--- config.mk ---
export PLATFORM = ihp-sg13g2
export DESIGN_NAME = fifo_controller_flat
export DESIGN_NICKNAME = d
export VERILOG_FILES = /design/src/rtl/fifo_controller_pkg.sv /design/src/rtl/fifo_controller_if.sv /design/src/rtl/fifo_ptr.sv /design/src/rtl/fifo_controller.sv /design/src/flat_wrapper.sv
export SDC_FILE = /design/constraint.sdc
export NUM_CORES = 1
export LEC_CHECK = 0
export ABC_AREA = 1
export ABC_CLOCK_PERIOD_IN_PS = 1500
export BUFFER_PORTS_ARGS = -buffer_cell sg13g2_buf_2
export CAP_MARGIN = 30
export CORE_AREA = 20 20 83 86
export DETAILED_ROUTE_END_ITERATION = 8
export DIE_AREA = 0 0 103 106
export GPL_TIMING_DRIVEN = 0
export PLACE_DENSITY_LB_ADDON = 0.08
export SLEW_MARGIN = 30
export SYNTH_ARGS = -nofsm -noshare
export SYNTH_HDL_FRONTEND = slang
export SYNTH_SLANG_ARGS = --single-unit
--- constraint.sdc ---
create_clock -name clk -period 1.5 [get_ports clk]
set_clock_uncertainty 0.2 [all_clocks]
set_input_delay 0.15 -clock clk [delete_from_list [all_inputs] [get_ports clk]]
set_output_delay 0.15 -clock clk [all_outputs]
set_load 0.01 [all_outputs]
--- src/rtl/fifo_controller_pkg.sv ---
// rtl/fifo_controller_pkg.sv - shared defaults and helpers for the FIFO controller
package fifo_controller_pkg;

    localparam int DEFAULT_DATA_WIDTH   = 6;
    localparam int DEFAULT_ADDR_WIDTH   = 3;
    localparam int DEFAULT_ALMOST_FULL  = 6;
    localparam int DEFAULT_ALMOST_EMPTY = 1;

    function automatic int fifo_depth(input int addr_width);
        return 1 << addr_width;
    endfunction

endpackage

--- src/rtl/fifo_controller_if.sv ---
// rtl/fifo_controller_if.sv - producer/consumer and memory-side signals of the FIFO controller
interface fifo_controller_if #(
    parameter int DATA_WIDTH = 6,
    parameter int ADDR_WIDTH = 3
);
    logic                  push;
    logic [DATA_WIDTH-1:0] push_data;
    logic                  pop;
    logic [DATA_WIDTH-1:0] pop_data;
    logic                  valid;
    logic                  full;
    logic                  empty;
    logic                  almost_full;
    logic                  almost_empty;
    logic [ADDR_WIDTH:0]   count;
    logic                  overflow;
    logic                  underflow;
    logic                  write_enable;
    logic [ADDR_WIDTH-1:0] write_address;
    logic [DATA_WIDTH-1:0] mem_wdata;
    logic [ADDR_WIDTH-1:0] read_address;
    logic [DATA_WIDTH-1:0] mem_rdata;

    modport slave (
        input  push, push_data, pop, mem_rdata,
        output pop_data, valid, full, empty, almost_full, almost_empty, count,
               overflow, underflow, write_enable, write_address, mem_wdata, read_address
    );

    modport master (
        output push, push_data, pop, mem_rdata,
        input  pop_data, valid, full, empty, almost_full, almost_empty, count,
               overflow, underflow, write_enable, write_address, mem_wdata, read_address
    );
endinterface

--- src/rtl/fifo_ptr.sv ---
// rtl/fifo_ptr.sv - wrapping address counter with increment enable
module fifo_ptr #(
    parameter int WIDTH = 3
) (
    input  logic             clk,
    input  logic             rst,
    input  logic             inc,
    output logic [WIDTH-1:0] ptr
);

    // Natural binary wrap gives modulo-DEPTH behaviour for free.
    always_ff @(posedge clk) begin
        if (rst)
            ptr <= '0;
        else if (inc)
            ptr <= ptr + 1'b1;
    end

endmodule

--- src/rtl/fifo_controller.sv ---
// rtl/fifo_controller.sv - pointer/flag controller turning a read-first dual-port RAM into a FIFO
module fifo_controller
    import fifo_controller_pkg::*;
#(
    parameter int DATA_WIDTH   = DEFAULT_DATA_WIDTH,
    parameter int ADDR_WIDTH   = DEFAULT_ADDR_WIDTH,
    parameter int ALMOST_FULL  = DEFAULT_ALMOST_FULL,
    parameter int ALMOST_EMPTY = DEFAULT_ALMOST_EMPTY
) (
    input  logic           clk,
    input  logic           rst,
    fifo_controller_if.slave bus
);

    localparam int                  DEPTH     = fifo_depth(ADDR_WIDTH);
    localparam logic [ADDR_WIDTH:0] FULL_CNT  = (ADDR_WIDTH+1)'(DEPTH);
    localparam logic [ADDR_WIDTH:0] AFULL_CNT = (ADDR_WIDTH+1)'(ALMOST_FULL);
    localparam logic [ADDR_WIDTH:0] AEMPT_CNT = (ADDR_WIDTH+1)'(ALMOST_EMPTY);

    logic [ADDR_WIDTH:0]   count;
    logic [ADDR_WIDTH-1:0] wr_ptr;
    logic [ADDR_WIDTH-1:0] rd_ptr;
    logic                  full;
    logic                  empty;
    logic                  pop_ok;
    logic                  push_ok;
    logic                  valid;
    logic                  overflow;
    logic                  underflow;

    assign full  = (count == FULL_CNT);
    assign empty = (count == '0);

    // No empty bypass; a push at full relies on the same-cycle pop freeing the slot.
    assign pop_ok  = bus.pop & ~empty;
    assign push_ok = bus.push & (~full | pop_ok);

    fifo_ptr #(.WIDTH(ADDR_WIDTH)) u_wr_ptr (
        .clk (clk),
        .rst (rst),
        .inc (push_ok),
        .ptr (wr_ptr)
    );

    fifo_ptr #(.WIDTH(ADDR_WIDTH)) u_rd_ptr (
        .clk (clk),
        .rst (rst),
        .inc (pop_ok),
        .ptr (rd_ptr)
    );

    always_ff @(posedge clk) begin
        if (rst) begin
            count     <= '0;
            valid     <= 1'b0;
            overflow  <= 1'b0;
            underflow <= 1'b0;
        end else begin
            case ({push_ok, pop_ok})
                2'b10:   count <= count + 1'b1;
                2'b01:   count <= count - 1'b1;
                default: count <= count;
            endcase
            valid <= pop_ok;
            if (bus.push & ~push_ok)
                overflow <= 1'b1;
            if (bus.pop & ~pop_ok)
                underflow <= 1'b1;
        end
    end

    assign bus.count         = count;
    assign bus.full          = full;
    assign bus.empty         = empty;
    assign bus.almost_full   = (count >= AFULL_CNT);
    assign bus.almost_empty  = (count <= AEMPT_CNT);
    assign bus.valid         = valid;
    assign bus.overflow      = overflow;
    assign bus.underflow     = underflow;
    assign bus.write_enable  = push_ok;
    assign bus.write_address = wr_ptr;
    assign bus.mem_wdata     = bus.push_data;
    assign bus.read_address  = rd_ptr;
    // The RAM output register already aligns with valid, so no extra staging.
    assign bus.pop_data      = bus.mem_rdata;

endmodule
--- src/flat_wrapper.sv ---
// flat-port wrapper written by rule: the top's interface ports become plain ports
module fifo_controller_flat import fifo_controller_pkg::*;
#(
    parameter int DATA_WIDTH   = DEFAULT_DATA_WIDTH,
    parameter int ADDR_WIDTH   = DEFAULT_ADDR_WIDTH,
    parameter int ALMOST_FULL  = DEFAULT_ALMOST_FULL,
    parameter int ALMOST_EMPTY = DEFAULT_ALMOST_EMPTY
)
  (clk, rst, bus_push, bus_push_data, bus_pop, bus_mem_rdata, bus_pop_data, bus_valid, bus_full, bus_empty, bus_almost_full, bus_almost_empty, bus_count, bus_overflow, bus_underflow, bus_write_enable, bus_write_address, bus_mem_wdata, bus_read_address);
  fifo_controller_if #(.DATA_WIDTH(DATA_WIDTH), .ADDR_WIDTH(ADDR_WIDTH)) bus_i ();
  input  logic clk;
  input  logic rst;
  input wire logic [$bits(bus_i.push)-1:0] bus_push;
  input wire logic [$bits(bus_i.push_data)-1:0] bus_push_data;
  input wire logic [$bits(bus_i.pop)-1:0] bus_pop;
  input wire logic [$bits(bus_i.mem_rdata)-1:0] bus_mem_rdata;
  output wire logic [$bits(bus_i.pop_data)-1:0] bus_pop_data;
  output wire logic [$bits(bus_i.valid)-1:0] bus_valid;
  output wire logic [$bits(bus_i.full)-1:0] bus_full;
  output wire logic [$bits(bus_i.empty)-1:0] bus_empty;
  output wire logic [$bits(bus_i.almost_full)-1:0] bus_almost_full;
  output wire logic [$bits(bus_i.almost_empty)-1:0] bus_almost_empty;
  output wire logic [$bits(bus_i.count)-1:0] bus_count;
  output wire logic [$bits(bus_i.overflow)-1:0] bus_overflow;
  output wire logic [$bits(bus_i.underflow)-1:0] bus_underflow;
  output wire logic [$bits(bus_i.write_enable)-1:0] bus_write_enable;
  output wire logic [$bits(bus_i.write_address)-1:0] bus_write_address;
  output wire logic [$bits(bus_i.mem_wdata)-1:0] bus_mem_wdata;
  output wire logic [$bits(bus_i.read_address)-1:0] bus_read_address;
  assign bus_i.push = bus_push;
  assign bus_i.push_data = bus_push_data;
  assign bus_i.pop = bus_pop;
  assign bus_i.mem_rdata = bus_mem_rdata;
  assign bus_pop_data = bus_i.pop_data;
  assign bus_valid = bus_i.valid;
  assign bus_full = bus_i.full;
  assign bus_empty = bus_i.empty;
  assign bus_almost_full = bus_i.almost_full;
  assign bus_almost_empty = bus_i.almost_empty;
  assign bus_count = bus_i.count;
  assign bus_overflow = bus_i.overflow;
  assign bus_underflow = bus_i.underflow;
  assign bus_write_enable = bus_i.write_enable;
  assign bus_write_address = bus_i.write_address;
  assign bus_mem_wdata = bus_i.mem_wdata;
  assign bus_read_address = bus_i.read_address;
  fifo_controller #(.DATA_WIDTH(DATA_WIDTH), .ADDR_WIDTH(ADDR_WIDTH), .ALMOST_FULL(ALMOST_FULL), .ALMOST_EMPTY(ALMOST_EMPTY)) u_core (.clk(clk), .rst(rst), .bus(bus_i));
endmodule
--- ihp-sg13g2_excerpts/config.mk ---
# Excerpt of ihp-sg13g2/config.mk
# The design's config.mk overrides what is set with ?=.
export DONT_USE_CELLS += \
sg13g2_lgcp_1 \
sg13g2_sighold \
sg13g2_slgcp_1 \
sg13g2_dfrbp_2
export IO_PLACER_V ?= Metal2
export IO_PLACER_H ?= Metal3
export CORE_MARGIN ?= 17.5
export PLACE_DENSITY ?= 0.65
export MIN_ROUTING_LAYER    ?= Metal2
export MAX_ROUTING_LAYER    ?= Metal5
--- ihp-sg13g2_excerpts/tech.lef ---
# Excerpt of ihp-sg13g2/lef/sg13g2_tech.lef
LAYER Metal2
  TYPE ROUTING ;
  DIRECTION VERTICAL ;
  PITCH 0.48 ;
  WIDTH 0.20 ;
END Metal2
LAYER Metal3
  TYPE ROUTING ;
  DIRECTION HORIZONTAL ;
  PITCH 0.42 ;
  WIDTH 0.20 ;
END Metal3
LAYER Metal4
  TYPE ROUTING ;
  DIRECTION VERTICAL ;
  PITCH 0.48 ;
  WIDTH 0.20 ;
END Metal4
LAYER Metal5
  TYPE ROUTING ;
  DIRECTION HORIZONTAL ;
  PITCH 0.42 ;
  WIDTH 0.20 ;
END Metal5
# Excerpt of ihp-sg13g2/lef/sg13g2_stdcell.lef
SITE CoreSite
  CLASS CORE ;
  SIZE 0.48 BY 3.78 ;
END CoreSite
--- ihp-sg13g2_excerpts/setRC.tcl ---
# Excerpt of ihp-sg13g2/setRC.tcl
# Resistance in kohm and capacitance in pF, per um of wire. Final timing uses extracted values instead.
set_layer_rc -layer Metal2 -resistance 2.53519E-03 -capacitance 1.69121E-04
set_layer_rc -layer Metal3 -resistance 1.54329E-03 -capacitance 1.82832E-04
set_layer_rc -layer Metal4 -resistance 6.31424E-04 -capacitance 1.66454E-04
set_layer_rc -layer Metal5 -resistance 6.84051E-04 -capacitance 8.57431E-05
set_wire_rc -signal -resistance 2.07259E-03 -capacitance 1.73072E-04
set_wire_rc -clock -resistance 2.48603E-03 -capacitance 1.44812E-04
--- ihp-sg13g2_excerpts/cells.lib ---
/* An excerpt, not the whole library; the values are those that the flow read. It holds, for a
   selection of cell families, the type with the most total area after synthesis (run 1). Some cells
   of the worst setup path after synthesis (run 1) are included. Some of that path's arcs have their
   delay table, in full. Other cells, attributes and tables are omitted. */
/* ihp-sg13g2/lib/sg13g2_stdcell_typ_1p20V_25C.lib */
library (sg13g2_stdcell_typ_1p20V_25C) {
  delay_model : table_lookup;
  capacitive_load_unit (1,pf);
  leakage_power_unit : "1pW";
  time_unit : "1ns";
  voltage_unit : "1V";
  nom_temperature : 25;
  nom_voltage : 1.2;
  operating_conditions (sg13g2_stdcell_typ_1p20V_25C) {
    process : 1;
    temperature : 25;
    voltage : 1.2;
  }
  lu_table_template (TIMING_DELAY_7x7ds1) {
    variable_1 : input_net_transition;
    variable_2 : total_output_net_capacitance;
  }
  cell (sg13g2_buf_1) {
    area : 7.2576;
    cell_leakage_power : 110.317;
    pin (X) {
      direction : "output";
      function : "A";
    }
    pin (A) {
      direction : "input";
      capacitance : 0.00226339;
    }
  }
  cell (sg13g2_dfrbpq_1) {
    area : 48.9888;
    cell_leakage_power : 510.516;
    pin (Q) {
      direction : "output";
      function : "IQ";
    }
    pin (CLK) {
      direction : "input";
      capacitance : 0.00276968;
    }
    pin (D) {
      direction : "input";
      capacitance : 0.00141962;
    }
    pin (RESET_B) {
      direction : "input";
      capacitance : 0.00508666;
    }
    ff (IQ,IQN) {
      clear : "RESET_B'";
      clocked_on : "CLK";
      next_state : "D";
    }
  }
  cell (sg13g2_inv_1) {
    area : 5.4432;
    cell_leakage_power : 63.0032;
    pin (Y) {
      direction : "output";
      function : "!(A)";
    }
    pin (A) {
      direction : "input";
      capacitance : 0.00286745;
    }
  }
  cell (sg13g2_nand2_1) {
    area : 7.2576;
    cell_leakage_power : 81.2456;
    pin (Y) {
      direction : "output";
      function : "!(A*B)";
    }
    pin (A) {
      direction : "input";
      capacitance : 0.00288593;
    }
    pin (B) {
      direction : "input";
      capacitance : 0.00297812;
    }
  }
  cell (sg13g2_nand2_2) {
    area : 10.8864;
    pin (Y) {
      direction : "output";
      function : "!(A*B)";
      timing () {
        related_pin : "A";
        timing_sense : negative_unate;
        timing_type : combinational;
        cell_fall (TIMING_DELAY_7x7ds1) {
          index_1 ("0.0186, 0.0966, 0.174, 0.3294, 0.6408, 1.263, 2.5074");
          index_2 ("0.001, 0.0468, 0.078, 0.1296, 0.216, 0.36, 0.6");
          values ( \
            "0.027759, 0.128487, 0.194985, 0.3049, 0.488909, 0.795165, 1.30555", \
            "0.0486642, 0.169885, 0.237191, 0.347275, 0.531201, 0.837848, 1.34838", \
            "0.0604594, 0.205843, 0.277278, 0.388975, 0.572965, 0.879277, 1.39052", \
            "0.0763355, 0.262417, 0.345925, 0.467489, 0.655471, 0.962134, 1.4726", \
            "0.099341, 0.346731, 0.452737, 0.598365, 0.809961, 1.12933, 1.64114", \
            "0.131764, 0.467953, 0.607116, 0.796369, 1.05556, 1.42464, 1.97195", \
            "0.178595, 0.631576, 0.82412, 1.07624, 1.41814, 1.88283, 2.53313" \
          );
        }
      }
    }
    pin (A) {
      direction : "input";
      capacitance : 0.00559162;
    }
    pin (B) {
      direction : "input";
      capacitance : 0.00571313;
    }
  }
  cell (sg13g2_nor2_1) {
    area : 7.2576;
    cell_leakage_power : 82.9235;
    pin (Y) {
      direction : "output";
      function : "!(A+B)";
    }
    pin (A) {
      direction : "input";
      capacitance : 0.00304068;
    }
    pin (B) {
      direction : "input";
      capacitance : 0.00291906;
    }
  }
  cell (sg13g2_nor2_2) {
    area : 10.8864;
    pin (Y) {
      direction : "output";
      function : "!(A+B)";
      timing () {
        related_pin : "B";
        timing_sense : negative_unate;
        timing_type : combinational;
        cell_fall (TIMING_DELAY_7x7ds1) {
          index_1 ("0.0186, 0.0966, 0.174, 0.3294, 0.6408, 1.263, 2.5074");
          index_2 ("0.001, 0.0234, 0.039, 0.0648, 0.108, 0.18, 0.3");
          values ( \
            "0.0197571, 0.0476104, 0.0650549, 0.0937577, 0.141823, 0.221673, 0.354802", \
            "0.0386333, 0.0870498, 0.10944, 0.141944, 0.191559, 0.271936, 0.405015", \
            "0.0485818, 0.112864, 0.141504, 0.180362, 0.23623, 0.320312, 0.454285", \
            "0.060578, 0.150354, 0.188545, 0.239802, 0.308881, 0.40617, 0.549165", \
            "0.0757694, 0.202549, 0.257308, 0.327136, 0.420615, 0.5438, 0.714947", \
            "0.0931214, 0.270547, 0.349765, 0.451501, 0.580804, 0.751288, 0.973879", \
            "0.108972, 0.352664, 0.46555, 0.612956, 0.803258, 1.04346, 1.35258" \
          );
        }
      }
    }
    pin (A) {
      direction : "input";
      capacitance : 0.00580332;
    }
    pin (B) {
      direction : "input";
      capacitance : 0.00560432;
    }
  }
}
# --- Use of the excerpt's cells after synthesis (run 1) ---
synth_cell_usage:
  columns: ["cell_type", "count", "area_um2"]
  rows:
  - ["dfrbpq_1", 13, 636.9]
  - ["nor2_1", 16, 116.1]
  - ["buf_1", 13, 94.3]
  - ["nand2_1", 9, 65.3]
  - ["inv_1", 10, 54.4]
  - ["nor2_2", 5, 54.4]
  - ["nand2_2", 4, 43.5]
  - ["types not in the excerpt (12)", 28, 264.9]
  - ["all cells", 98, 1330.0]

# --- Cell delays on the worst setup path before layout (run 1) ---
# No wires, ideal clock.
synth_launch:
  kind: "reg-to-reg"
  launch_clock_arrival_ns: 0.0000
synth_arcs:
  columns: ["cell_type", "pins", "edges", "input_transition_ns", "fanout", "output_load_pF", "arc_delay_ns"]
  rows:
  - ["dfrbpq_1", "CLK->Q", "rise->rise", 0.0000, 6, 0.0277, 0.2243]
  - ["nor2_2", "B->Y", "rise->fall", 0.1202, 5, 0.0194, 0.0855]
  - ["nand2_2", "A->Y", "fall->rise", 0.0586, 2, 0.0086, 0.0430]
  - ["nand2_2", "A->Y", "rise->fall", 0.0353, 6, 0.0224, 0.0813]
  - ["nor2_2", "B->Y", "fall->rise", 0.0790, 4, 0.0179, 0.1062]
  - ["nand2_2", "A->Y", "rise->fall", 0.0979, 3, 0.0086, 0.0690]
  - ["nor2_1", "B->Y", "fall->rise", 0.0514, 1, 0.0030, 0.0573]
  - ["nor2_1", "B->Y", "rise->fall", 0.0530, 1, 0.0031, 0.0371]
  - ["nor2_1", "A->Y", "fall->rise", 0.0328, 1, 0.0030, 0.0580]
  - ["nor2_1", "B->Y", "rise->fall", 0.0491, 1, 0.0014, 0.0314]
synth_path_end:
  arrival_ns: 0.7932
  t_required_ns: 1.1828
  slack_ns: 0.3896

==> results of run 1 <==
[layer usage]
metal | track usage [%] | vias to the layer above
Metal2 | 10.1 | 267
Metal5 | 0 | -
Metal1 | - | 395
Metal4 | 0 | 0
Metal3 | 6.75 | 2
[registers in the layout, summed over array words and instances, names as in the netlist]
register              cells
u_core.bus.count          4
u_core.bus.overflow       1
u_core.bus.underflow      1
u_core.bus.valid          1
u_core.u_rd_ptr.ptr       3
u_core.u_wr_ptr.ptr       3
[worst max-delay path by stage]
stage	startpoint	to	slack, ps	depth (start not counted)
6_report	bus_pop	bus_write_enable	170	7
5_1_grt	u_core.bus.count[3]$_SDFFE_PP0P_	bus_write_enable	90	6
3_3_place_gp	u_core.bus.count[1]$_SDFFE_PP0P_	u_core.bus.count[2]$_SDFFE_PP0P_	300	7
2_1_floorplan	u_core.bus.count[1]$_SDFFE_PP0P_	u_core.bus.count[3]$_SDFFE_PP0P_	390	9
4_1_cts	bus_pop	bus_write_enable	170	7
3_5_place_dp	u_core.bus.count[1]$_SDFFE_PP0P_	u_core.bus.count[3]$_SDFFE_PP0P_	280	9
[cells in the mapped netlist]
library cell  count  share of area (%)
o21ai_1           1               0.68
tiehi             1               0.55
inv_2             1               0.55
buf_1            13                7.1
nor2_2            5                4.1
nor2b_1           4                2.7
nor2_1           16                8.7
nand4_1           1               0.82
inv_1            10                4.1
and2_1            1               0.68
nand3_1           3                2.0
nor2b_2           1               0.95
xor2_1            1                1.1
a21oi_1           4                2.7
nand2_2           4                3.3
nand2_1           9                4.9
a21o_1            1               0.95
dfrbpq_1         13                 48
nor3_1            9                6.1
[critical path, stage by stage]
cell           delay, ps
dlygate4sd3_1        360
buf_2                 90
inv_1                 40
nand3_1              120
nand2_2               80
inv_1                 50
buf_2                 90
[metrics by stage]
step	hold WS [ps]	utilization, %
2_1_floorplan	8.72	-
3_3_place_gp	70.7	45.5
3_5_place_dp	75.9	45.7
4_1_cts	97.7	47.8
5_1_grt	123	47.8
6_report	92.3	47.8
[cell type report]
cell class	count	area, sq um	share of cell area [%]
flip-flops and latches	13	637	35.3
inverters	11	61.7	3.42
clock inverters	1	5.44	0.302
tie cells	13	94.3	5.23
plain buffers	13	94.3	5.23
multi-input cells	60	530	29.3
clock buffers	3	27.2	1.51
repair buffers	37	356	19.7
[power by group through the flow]
stage	sequential [mW]	combinational, mW	clock [mW]
2_1_floorplan	0.562	0.125	0
3_3_place_gp	0.557	0.222	0
3_5_place_dp	0.559	0.225	0
4_1_cts	0.547	0.231	0.123
5_1_grt	0.551	0.254	0.134
6_report	0.548	0.228	0.115
[cell usage in the layout (no fill, tap or decap), types with 5 or more instances in the layout]
cell type	netlist	layout
buf_2	0	36
nor2_1	16	16
buf_1	13	14
dfrbpq_1	13	13
tiehi	1	13
inv_1	10	11
nor3_1	9	9
nand2_1	9	9
nor2_2	5	5
[cells by family after synthesis]
logic type	count (synthesis)	share of synthesized area (%)
AND/OR/NAND/NOR	53	34.4
buffers and inverters	24	11.7
XOR/XNOR	1	1.09
other	1	0.546
AO/OA/AOI/OAI	6	4.37
flip-flops	13	47.9
[timing repair]
item                      in CTS  in global routing
hold endpoints to repair       6                  0
hold buffers                   3                  0
gates resized for setup        0                  0
==> reports/summary.txt, run 1 <==
Routed WL -> 3020 um
dpl cells -> 144
Int Power -> 663 uW
clock power share -> 12.9%
DR WL Metal4 -> 27 um
Routed wire per std cell -> 20.0 um
CTS Sinks -> 13
largest net degree at the start of global routing -> 9
drt drc -> 0
sequential share of the synthesized area -> 47.9%
initial DRC count -> 39
worst reg2reg path endpoint -> u_core.bus.count[3]$_SDFFE_PP0P_
Worst Reg-to-Reg Cells -> 9
initial antenna violation count -> 0
Post-CTS Setup Inserts -> 0
f_max -> 751 MHz
I/O pin cnt -> 46
Slew Viols, Final -> 0
nets -> 168
Final min period -> 1330 ps
Area Growth Syn to Fin -> 35.7%
max-cap viol count -> 0
fillcell total -> 244
WL Metal2 -> 1540 um
slew margin rel. -> 93.2%
Hold Crit Class -> flop to flop
Final Cycle Share -> 88.7%
chip height -> 106 um
H-Tree Depth -> 1
setup TNS -> 0 ps
Post-Synthesis Cell Area -> 1330 sq um
crit path launch type -> input pin
first-pass GRT wire length -> 4760 um
CTS clk-pin slew, worst paths -> 70 ps
Psw -> 228 uW
unrepaired setup endpoints after global routing -> no
Lkg Pwr -> 129 nW
Hold Crit Start -> u_core.bus.underflow$_SDFFE_PP0P_
max-fanout violation count -> 0
Gate power share -> 25.6%
Synth Register Bits -> 13
placed inst area -> 1720 sq um
Final Total Pwr -> 891 uW
vias in the first global route -> 721
num tapcells -> 0
post-synth cell types -> 19
Worst-Skew Late Latency -> 170 ps
Metal3 WL post-DR -> 1460 um
Pwr Density -> 493 nW/um^2
Worst Hold End -> u_core.bus.underflow$_SDFFE_PP0P_
Final WS setup -> 169 ps
max layer used -> Metal4
Via Count -> 664
maximum root-to-sink buffer count -> 2
gpl congestion -> 0.529
Tot GR Track Use -> 4.08%
YS warnings -> 1
die width -> 103 um
Worst Setup End Kind -> output port
Hold Fails Final Rpt -> 0
Core ar. -> 3770 sq um
DR pass1 iterations -> 4
Sw Share -> 25.6%
cts bufs inserted -> 3
Max Fanout on Critical Path -> 3
Starting Density -> 35.2%
status -> complete, no violations
share of layout cells above drive strength 1 -> 31.1%
WHS Path Cells -> 2
die area -> 10900 sq um
Crit path arrival time -> 980 ps
final setup fails -> 0
root buf cell -> buf_2
Place WS -> 283 ps
Vias/cell -> 4.40
post-DP HPWL -> 2570 um
r2r startpoint -> u_core.bus.count[1]$_SDFFE_PP0P_
cell count after synthesis -> 98
CTS tree -> built
post-route ant nets -> 0
Slew @ Worst Pin -> 169 ps
Final Instance Area -> 1810 sq um
global route total overflow -> 0
Seq pwr share -> 61.5%
non-filler cells, final -> 151
CP required -> 1150 ps
row cnt -> 16
IO buf count -> 33
CP Class -> input pin to output port
R2R setup slack -> 260 ps
Peak VDD IR -> 2.56 mV
diode count -> 0
syn avg cell area -> 13.6 sq um
No activity file was read; power rests on OpenSTA's default activity.
==> run 2, diff against run 1 <==
Settings changed: BUFFER_PORTS_ARGS -buffer_cell sg13g2_buf_2 to default, DONT_BUFFER_PORTS from default to 1.
==> run 2 against run 1 <==
Against the previous run: register-to-register slack worse by 40 ps; critical path type is now flop to flop; die area unchanged; hold slack got worse by 63 ps; largest power group unchanged.
==> reports/summary.txt, run 2 (synthesized netlist as in run 1, its figures left out) <==
gpl congestion -> 0.547 (was 0.529)
share of layout cells above drive strength 1 -> 11.9% (was 31.1%)
drt drc -> 0 (unchanged)
largest net degree at the start of global routing -> 9 (unchanged)
DR pass1 iterations -> 4 (unchanged)
Vias/cell -> 4.79 (was 4.40)
slowest cell on the critical path -> dfrbpq_1 (was dlygate4sd3_1)
H-Tree Depth -> 1 (unchanged)
row cnt -> 16 (unchanged)
Worst Reg-to-Reg Cells -> 8 (was 9)
dpl cells -> 111 (was 144)
leading registers by flop count -> u_core.bus.count (4), u_core.u_rd_ptr.ptr (3), u_core.u_wr_ptr.ptr (3) (unchanged)
critical path cell sequence -> nor2_2 -> nand2_2 -> nand2_2 -> nor2b_1 -> nand2_1 -> inv_1 -> nor2_1 -> nor3_1 (was dlygate4sd3_1 -> buf_2 -> inv_1 -> nand3_1 -> nand2_2 -> inv_1 -> buf_2)
Crit path arrival time -> 1130 ps (was 980 ps)
max reg flops -> 4 (unchanged)
Slew @ Worst Pin -> 208 ps (was 169 ps)
chip height -> 106 um (unchanged)
Seq pwr share -> 67.6% (was 61.5%)
die area -> 10900 sq um (unchanged)
Final min period -> 1280 ps (was 1330 ps)
CP required -> 1340 ps (was 1150 ps)
Final Cycle Share -> 85.6% (was 88.7%)
Stages on worst setup path -> 8 (was 7)
CTS Sinks -> 13 (unchanged)
CTS resizes -> 0 (unchanged)
IO buf count -> 0 (was 33)
non-filler cells, final -> 118 (was 151)
Lkg Pwr -> 145 nW (was 129 nW)
final core utilization -> 39.9% (was 47.8%)
f_max -> 779 MHz (was 751 MHz)
global route total overflow -> 0 (unchanged)
commonest non-fill, non-tap cell in the layout -> nor2_1 (was buf_2)
most frequent cells in the layout -> 16 x nor2_1, 14 x buf_1, 13 x dfrbpq_1, 13 x tiehi, 11 x inv_1 (was 36 x buf_2, 16 x nor2_1, 14 x buf_1)
Worst-Skew Late Latency -> 170 ps (about the same)
max-fanout violation count -> 0 (unchanged)
Worst Setup End Kind -> flop (was output port)
Final WS setup -> 216 ps (was 169 ps)
root buf cell -> buf_2 (unchanged)
post-route ant nets -> 0 (unchanged)
Tot GR Track Use -> 3.76% (was 4.08%)
Core ar. -> 3770 sq um (unchanged)
Gate power share -> 18.9% (was 25.6%)
Worst Setup EP -> u_core.u_rd_ptr.ptr[2]$_SDFFE_PP0P_ (was bus_write_enable)
Int Power -> 620 uW (was 663 uW)
Area Growth Syn to Fin -> 13.2% (was 35.7%)
Worst Setup SP -> u_core.bus.count[1]$_SDFFE_PP0P_ (was bus_pop)
r2r startpoint -> u_core.bus.count[1]$_SDFFE_PP0P_ (unchanged)
worst reg2reg path endpoint -> u_core.u_rd_ptr.ptr[2]$_SDFFE_PP0P_ (was u_core.bus.count[3]$_SDFFE_PP0P_)
maximum root-to-sink buffer count -> 2 (unchanged)
Via Count -> 565 (was 664)
Crit path max-delay family -> simple AND/OR/NAND/NOR gates (was buffers and inverters)
num tapcells -> 0 (unchanged)
Routed wire per std cell -> 23.8 um (was 20.0 um)
I/O pin cnt -> 46 (unchanged)
Slew Viols, Final -> 0 (unchanged)
R2R setup slack -> 220 ps (was 260 ps)
initial DRC count -> 27 (was 39)
vias in the first global route -> 613 (was 721)
CP Class -> flop to flop (was input pin to output port)
Largest Register -> u_core.bus.count (unchanged)
initial antenna violation count -> 0 (unchanged)
Sw Share -> 25.4% (was 25.6%)
die width -> 103 um (unchanged)
Place WS -> 221 ps (was 283 ps)
Peak VDD IR -> 3.80 mV (was 2.56 mV)
crit-path most repeated cell -> nand2_2
status -> complete, no violations (unchanged)
Psw -> 211 uW (was 228 uW)
Pwr Density -> 552 nW/um^2 (was 493 nW/um^2)
Starting Density -> 35.2% (unchanged)
clock power share -> 13.6% (was 12.9%)
Hold Fails Final Rpt -> 0 (unchanged)
crit path launch type -> flop (was input pin)
unrepaired setup endpoints after global routing -> no (unchanged)
CTS tree -> built (unchanged)
Max Fanout on Critical Path -> 6 (was 3)
Hold Crit Class -> input pin to flop (was flop to flop)
CTS clk-pin slew, worst paths -> 70 ps (about the same)
first-pass GRT wire length -> 4280 um (was 4760 um)
max-cap viol count -> 0 (unchanged)
diode count -> 0 (unchanged)
Worst Path Buf+Inv -> 1 (was 5)
slew margin rel. -> 91.7% (was 93.2%)
nets -> 135 (was 168)
post-DP HPWL -> 2420 um (was 2570 um)
final setup fails -> 0 (unchanged)
Routed WL -> 2810 um (was 3020 um)
setup TNS -> 0 ps (unchanged)
cts bufs inserted -> 3 (unchanged)
CP peak stage delay -> 290 ps (was 360 ps)
run 2: what timing repair did:
action	4_1_cts	5_1_grt
setup buffers	0	0
endpoints found under the hold margin	11	0
hold buffers	3	0
run 2: tightest hold or removal path, cell delays in order:
cell and delay (ps):
nor2_2 40, nand2_2 40, nand3_1 80, nand2_1 40
nor2b_1 30
run 2: how the worst min path moves through the flow:
stage / from / to / slack [ps] / depth (start not counted)
floorplan: rst / u_core.u_rd_ptr.ptr[1]$_SDFFE_PP0P_ / 9 / 1
global placement: rst / u_core.u_rd_ptr.ptr[1]$_SDFFE_PP0P_ / 10 / 1
detailed placement: rst / u_core.u_rd_ptr.ptr[1]$_SDFFE_PP0P_ / 20 / 1
CTS: bus_push / u_core.bus.count[0]$_SDFFE_PP0P_ / 20 / 4
global route: bus_push / u_core.bus.count[0]$_SDFFE_PP0P_ / 30 / 4
finish: bus_push / u_core.bus.count[2]$_SDFFE_PP0P_ / 30 / 5
run 2: layer usage:
layer | up-vias | track usage, % | wire, um
Metal5 | - | 0 | 0
Metal4 | 0 | 0 | 19
Metal3 | 4 | 6.85 | 1470
Metal2 | 232 | 8.37 | 1320
Metal1 | 329 | - | -
run 2: layout make-up:
| class | count | area (sq um) |
|---|---|---|
| Timing Repair Buffer | 4 | 56.2 |
| Clock inverter | 1 | 5.44 |
| Clock buffer | 3 | 27.2 |
| Buffer | 13 | 94.3 |
| Tie cell | 13 | 94.3 |
| Inverter | 11 | 61.7 |
| Fill cell | 251 | 2270 |
| Sequential cell | 13 | 637 |
| Multi-Input combinational cell | 60 | 530 |
run 2: power groups by stage:
stage | Sequential, mW | Clock [mW] | Combinational, mW
after floorplan | 0.562 | 0 | 0.125
after global placement | 0.575 | 0 | 0.151
after detailed placement | 0.576 | 0 | 0.151
after CTS | 0.565 | 0.119 | 0.158
after global routing | 0.568 | 0.130 | 0.180
final | 0.562 | 0.113 | 0.157
run 2: metrics by stage:
stage          instance area (sq um)  hold slack [ps]  total power, mW
3_3_place_gp                    1420             12.4            0.726
4_1_cts                         1510             20.1            0.842
5_1_grt                         1510             28.0            0.877
6_report                        1510             29.2            0.831
2_1_floorplan                   1420             8.72            0.687
3_5_place_dp                    1420             15.5            0.727
==> run 3, diff against run 2 <==
Settings changed: SYNTH_HIERARCHICAL from default to 1.
==> run 3 against run 2 <==
Against the previous run: critical path depth down 2; die area unchanged; worst setup slack worse by 97 ps; largest cell class unchanged; largest power group unchanged.
==> reports/summary.txt, run 3 <==
drt drc -> 0 (unchanged)
Post-Synthesis Cell Area -> 1390 sq um (was 1330 sq um)
Int Power -> 659 uW (was 620 uW)
Final WS setup -> 119 ps (was 216 ps)
IO buf count -> 0 (unchanged)
Peak VDD IR -> 4.88 mV (was 3.80 mV)
Pwr Density -> 578 nW/um^2 (was 552 nW/um^2)
area share of the largest cell type after synthesis -> 45.9% (was 47.9%)
Via Count -> 612 (was 565)
vias in the first global route -> 621 (was 613)
CTS Sinks -> 13 (unchanged)
status -> complete, no violations (unchanged)
ys flop type -> dfrbpq_1 (unchanged)
CTS clk-pin slew, worst paths -> 90 ps (was 70 ps)
die width -> 103 um (unchanged)
Crit path arrival time -> 1250 ps (was 1130 ps)
final core utilization -> 41.6% (was 39.9%)
top-count cell post-synth -> inv_1 (was nor2_1)
first-pass GRT wire length -> 4370 um (was 4280 um)
H-Tree Depth -> 1 (unchanged)
num tapcells -> 0 (unchanged)
Starting Density -> 36.7% (was 35.2%)
gpl congestion -> 0.528 (was 0.547)
fillcell total -> 255 (was 251)
max-fanout violation count -> 0 (unchanged)
Place WS -> 248 ps (was 221 ps)
Slew @ Worst Pin -> 203 ps (was 208 ps)
CP required -> 1370 ps (was 1340 ps)
Gate power share -> 22.3% (was 18.9%)
Area Growth Syn to Fin -> 13.4% (was 13.2%)
Routed wire per std cell -> 23.0 um (was 23.8 um)
cell count after synthesis -> 107 (was 98)
I/O pin cnt -> 46 (unchanged)
YS warnings -> 6 (was 1)
Core ar. -> 3770 sq um (unchanged)
share of layout cells above drive strength 1 -> 10.2% (was 11.9%)
sequential share of the synthesized area -> 45.9% (was 47.9%)
row cnt -> 16 (unchanged)
global route total overflow -> 0 (unchanged)
Hold Fails Final Rpt -> 0 (unchanged)
Tot GR Track Use -> 3.79% (was 3.76%)
CTS tree -> built (unchanged)
Slew Viols, Final -> 0 (unchanged)
Synth top cells by count -> 18 x inv_1, 14 x nand2_1, 13 x dfrbpq_1, 12 x buf_1, 12 x nor2_1 (was 16 x nor2_1, 13 x buf_1, 13 x dfrbpq_1, 10 x inv_1)
commonest non-fill, non-tap cell in the layout -> inv_1 (was nor2_1)
most frequent cells in the layout -> 19 x inv_1, 14 x nand2_1, 14 x buf_1 (was 16 x nor2_1, 14 x buf_1, 13 x dfrbpq_1, 13 x tiehi, 11 x inv_1)
setup TNS -> 0 ps (unchanged)
Routed WL -> 2930 um (was 2810 um)
syn avg cell area -> 13.0 sq um (was 13.6 sq um)
die area -> 10900 sq um (unchanged)
max reg flops -> 4 (unchanged)
area leader, netlist -> dfrbpq_1 (unchanged)
Synth area leaders -> dfrbpq_1 46%, nand2_1 7.3%, inv_1 7.1%, buf_1 6.3%, nor2_1 6.3% (was dfrbpq_1 48%, nor2_1 8.7%, buf_1 7.1%, nor3_1 6.1%, nand2_1 4.9%)
diode count -> 0 (unchanged)
crit path launch type -> flop (unchanged)
nets -> 144 (was 135)
DR pass1 iterations -> 4 (unchanged)
Largest Register -> u_core/bus.count (was u_core.bus.count)
leading registers by flop count -> u_core/bus.count (4), u_core/u_rd_ptr/ptr (3), u_core/u_wr_ptr/ptr (3) (was u_core.bus.count (4), u_core.u_rd_ptr.ptr (3), u_core.u_wr_ptr.ptr (3))
Seq pwr share -> 64.8% (was 67.6%)
initial DRC count -> 36 (was 27)
Final min period -> 1380 ps (was 1280 ps)
maximum root-to-sink buffer count -> 2 (unchanged)
post-DP HPWL -> 2360 um (was 2420 um)
initial antenna violation count -> 0 (unchanged)
Worst-Skew Late Latency -> 180 ps (was 170 ps)
post-route ant nets -> 0 (unchanged)
unrepaired setup endpoints after global routing -> no (unchanged)
Max Fanout on Critical Path -> 6 (unchanged)
cts bufs inserted -> 3 (unchanged)
largest net degree at the start of global routing -> 13 (was 9)
Sw Share -> 27.3% (was 25.4%)
max-cap viol count -> 0 (unchanged)
Lkg Pwr -> 140 nW (was 145 nW)
clock power share -> 12.9% (was 13.6%)
Worst Setup End Kind -> flop (unchanged)
Final Cycle Share -> 92.1% (was 85.6%)
placed inst area -> 1460 sq um (was 1420 sq um)
f_max -> 724 MHz (was 779 MHz)
Synth Register Bits -> 13 (unchanged)
slew margin rel. -> 91.9% (was 91.7%)
Post-CTS Setup Inserts -> 0 (unchanged)
Final Instance Area -> 1570 sq um (was 1510 sq um)
R2R setup slack -> 120 ps (was 220 ps)
Vias/cell -> 4.82 (was 4.79)
Psw -> 248 uW (was 211 uW)
CP Class -> flop to flop (unchanged)
chip height -> 106 um (unchanged)
Hold Crit Class -> input pin to flop (unchanged)
post-synth cell types -> 19 (unchanged)
root buf cell -> buf_2 (unchanged)
final setup fails -> 0 (unchanged)
run 3: cell types whose count changed after synthesis, sizes merged:
cell / delta
a21oi: -1
buf: -1
inv: +7
nand2: +6
nand3: +3
nand4: +1
nor2: -7
nor2b: +2
nor3: -5
o21ai: +1
or2: +1
tiehi: +2
run 3: final cells by class:
class,count,area [sq um],area share (%)
Sequential cell,13,637,40.5
Multi-Input combinational cell,61,543,34.5
Inverter,18,98.0,6.24
Tie cell,13,94.3,6.00
Buffer,12,87.1,5.54
Timing Repair Buffer,6,79.8,5.08
Clock buffer,3,27.2,1.73
Clock inverter,1,5.44,0.346
run 3: cell families (layout without fill, tap and decap cells):
family / count (synthesis) / count (layout) / synth area share (%)
other: 3 / 13 / 1.57
XOR/XNOR: 1 / 1 / 1.05
AND/OR/NAND/NOR: 54 / 54 / 33.9
flip-flops: 13 / 13 / 45.9
buffers and inverters: 30 / 40 / 13.4
AO/OA/AOI/OAI: 6 / 6 / 4.19
run 3: worst paths after layout:
kind	from	end	cells past startpoint
hold / removal	bus_pop	u_core/bus.count[2]$_SDFFE_PP0P_	4
setup reg to reg	u_core/bus.count[1]$_SDFFE_PP0P_	u_core/bus.underflow$_SDFFE_PP0P_	6
hold reg to reg	u_core/bus.overflow$_SDFFE_PP0P_	u_core/bus.overflow$_SDFFE_PP0P_	2
setup / recovery	u_core/bus.count[1]$_SDFFE_PP0P_	u_core/bus.underflow$_SDFFE_PP0P_	6
run 3: worst max-delay path: stages (launching register included):
cell and delay (ps):
dfrbpq_1 260, nor2_2 140, nand2_2 80, inv_1 90
a21oi_1 80, nor2_1 50, dlygate4sd3_1 370
run 3: stage by stage:
step	hold slack (ps)	instances	power, mW
2_1_floorplan	2.72	117	0.744
3_3_place_gp	11.3	117	0.787
3_5_place_dp	13.6	117	0.788
4_1_cts	3.40	125	0.922
5_1_grt	25.7	127	0.962
6_report	16.4	127	0.908
run 3: power groups by stage:
stage / Combinational [mW] / Clock [mW] / Sequential (mW)
6_report: 0.202 / 0.117 / 0.588
4_1_cts: 0.203 / 0.129 / 0.590
3_3_place_gp: 0.185 / 0 / 0.602
5_1_grt: 0.229 / 0.139 / 0.594
3_5_place_dp: 0.186 / 0 / 0.603
2_1_floorplan: 0.156 / 0 / 0.587
run 3: timing repair:
action                                  4_1_cts  5_1_grt
hold buffers                                  4        0
gates resized for setup                       0        0
endpoints found under the setup margin        0        0
endpoints found under the hold margin        13        0
run 3: per-layer routing:
metal,routed length (um),part of all wire [%],GRT usage [%],up-vias
Metal4,18,0.62,0,0
Metal5,0,0,0,-
Metal1,-,-,-,349
Metal3,1550,53,6.55,2
Metal2,1360,46,8.92,261
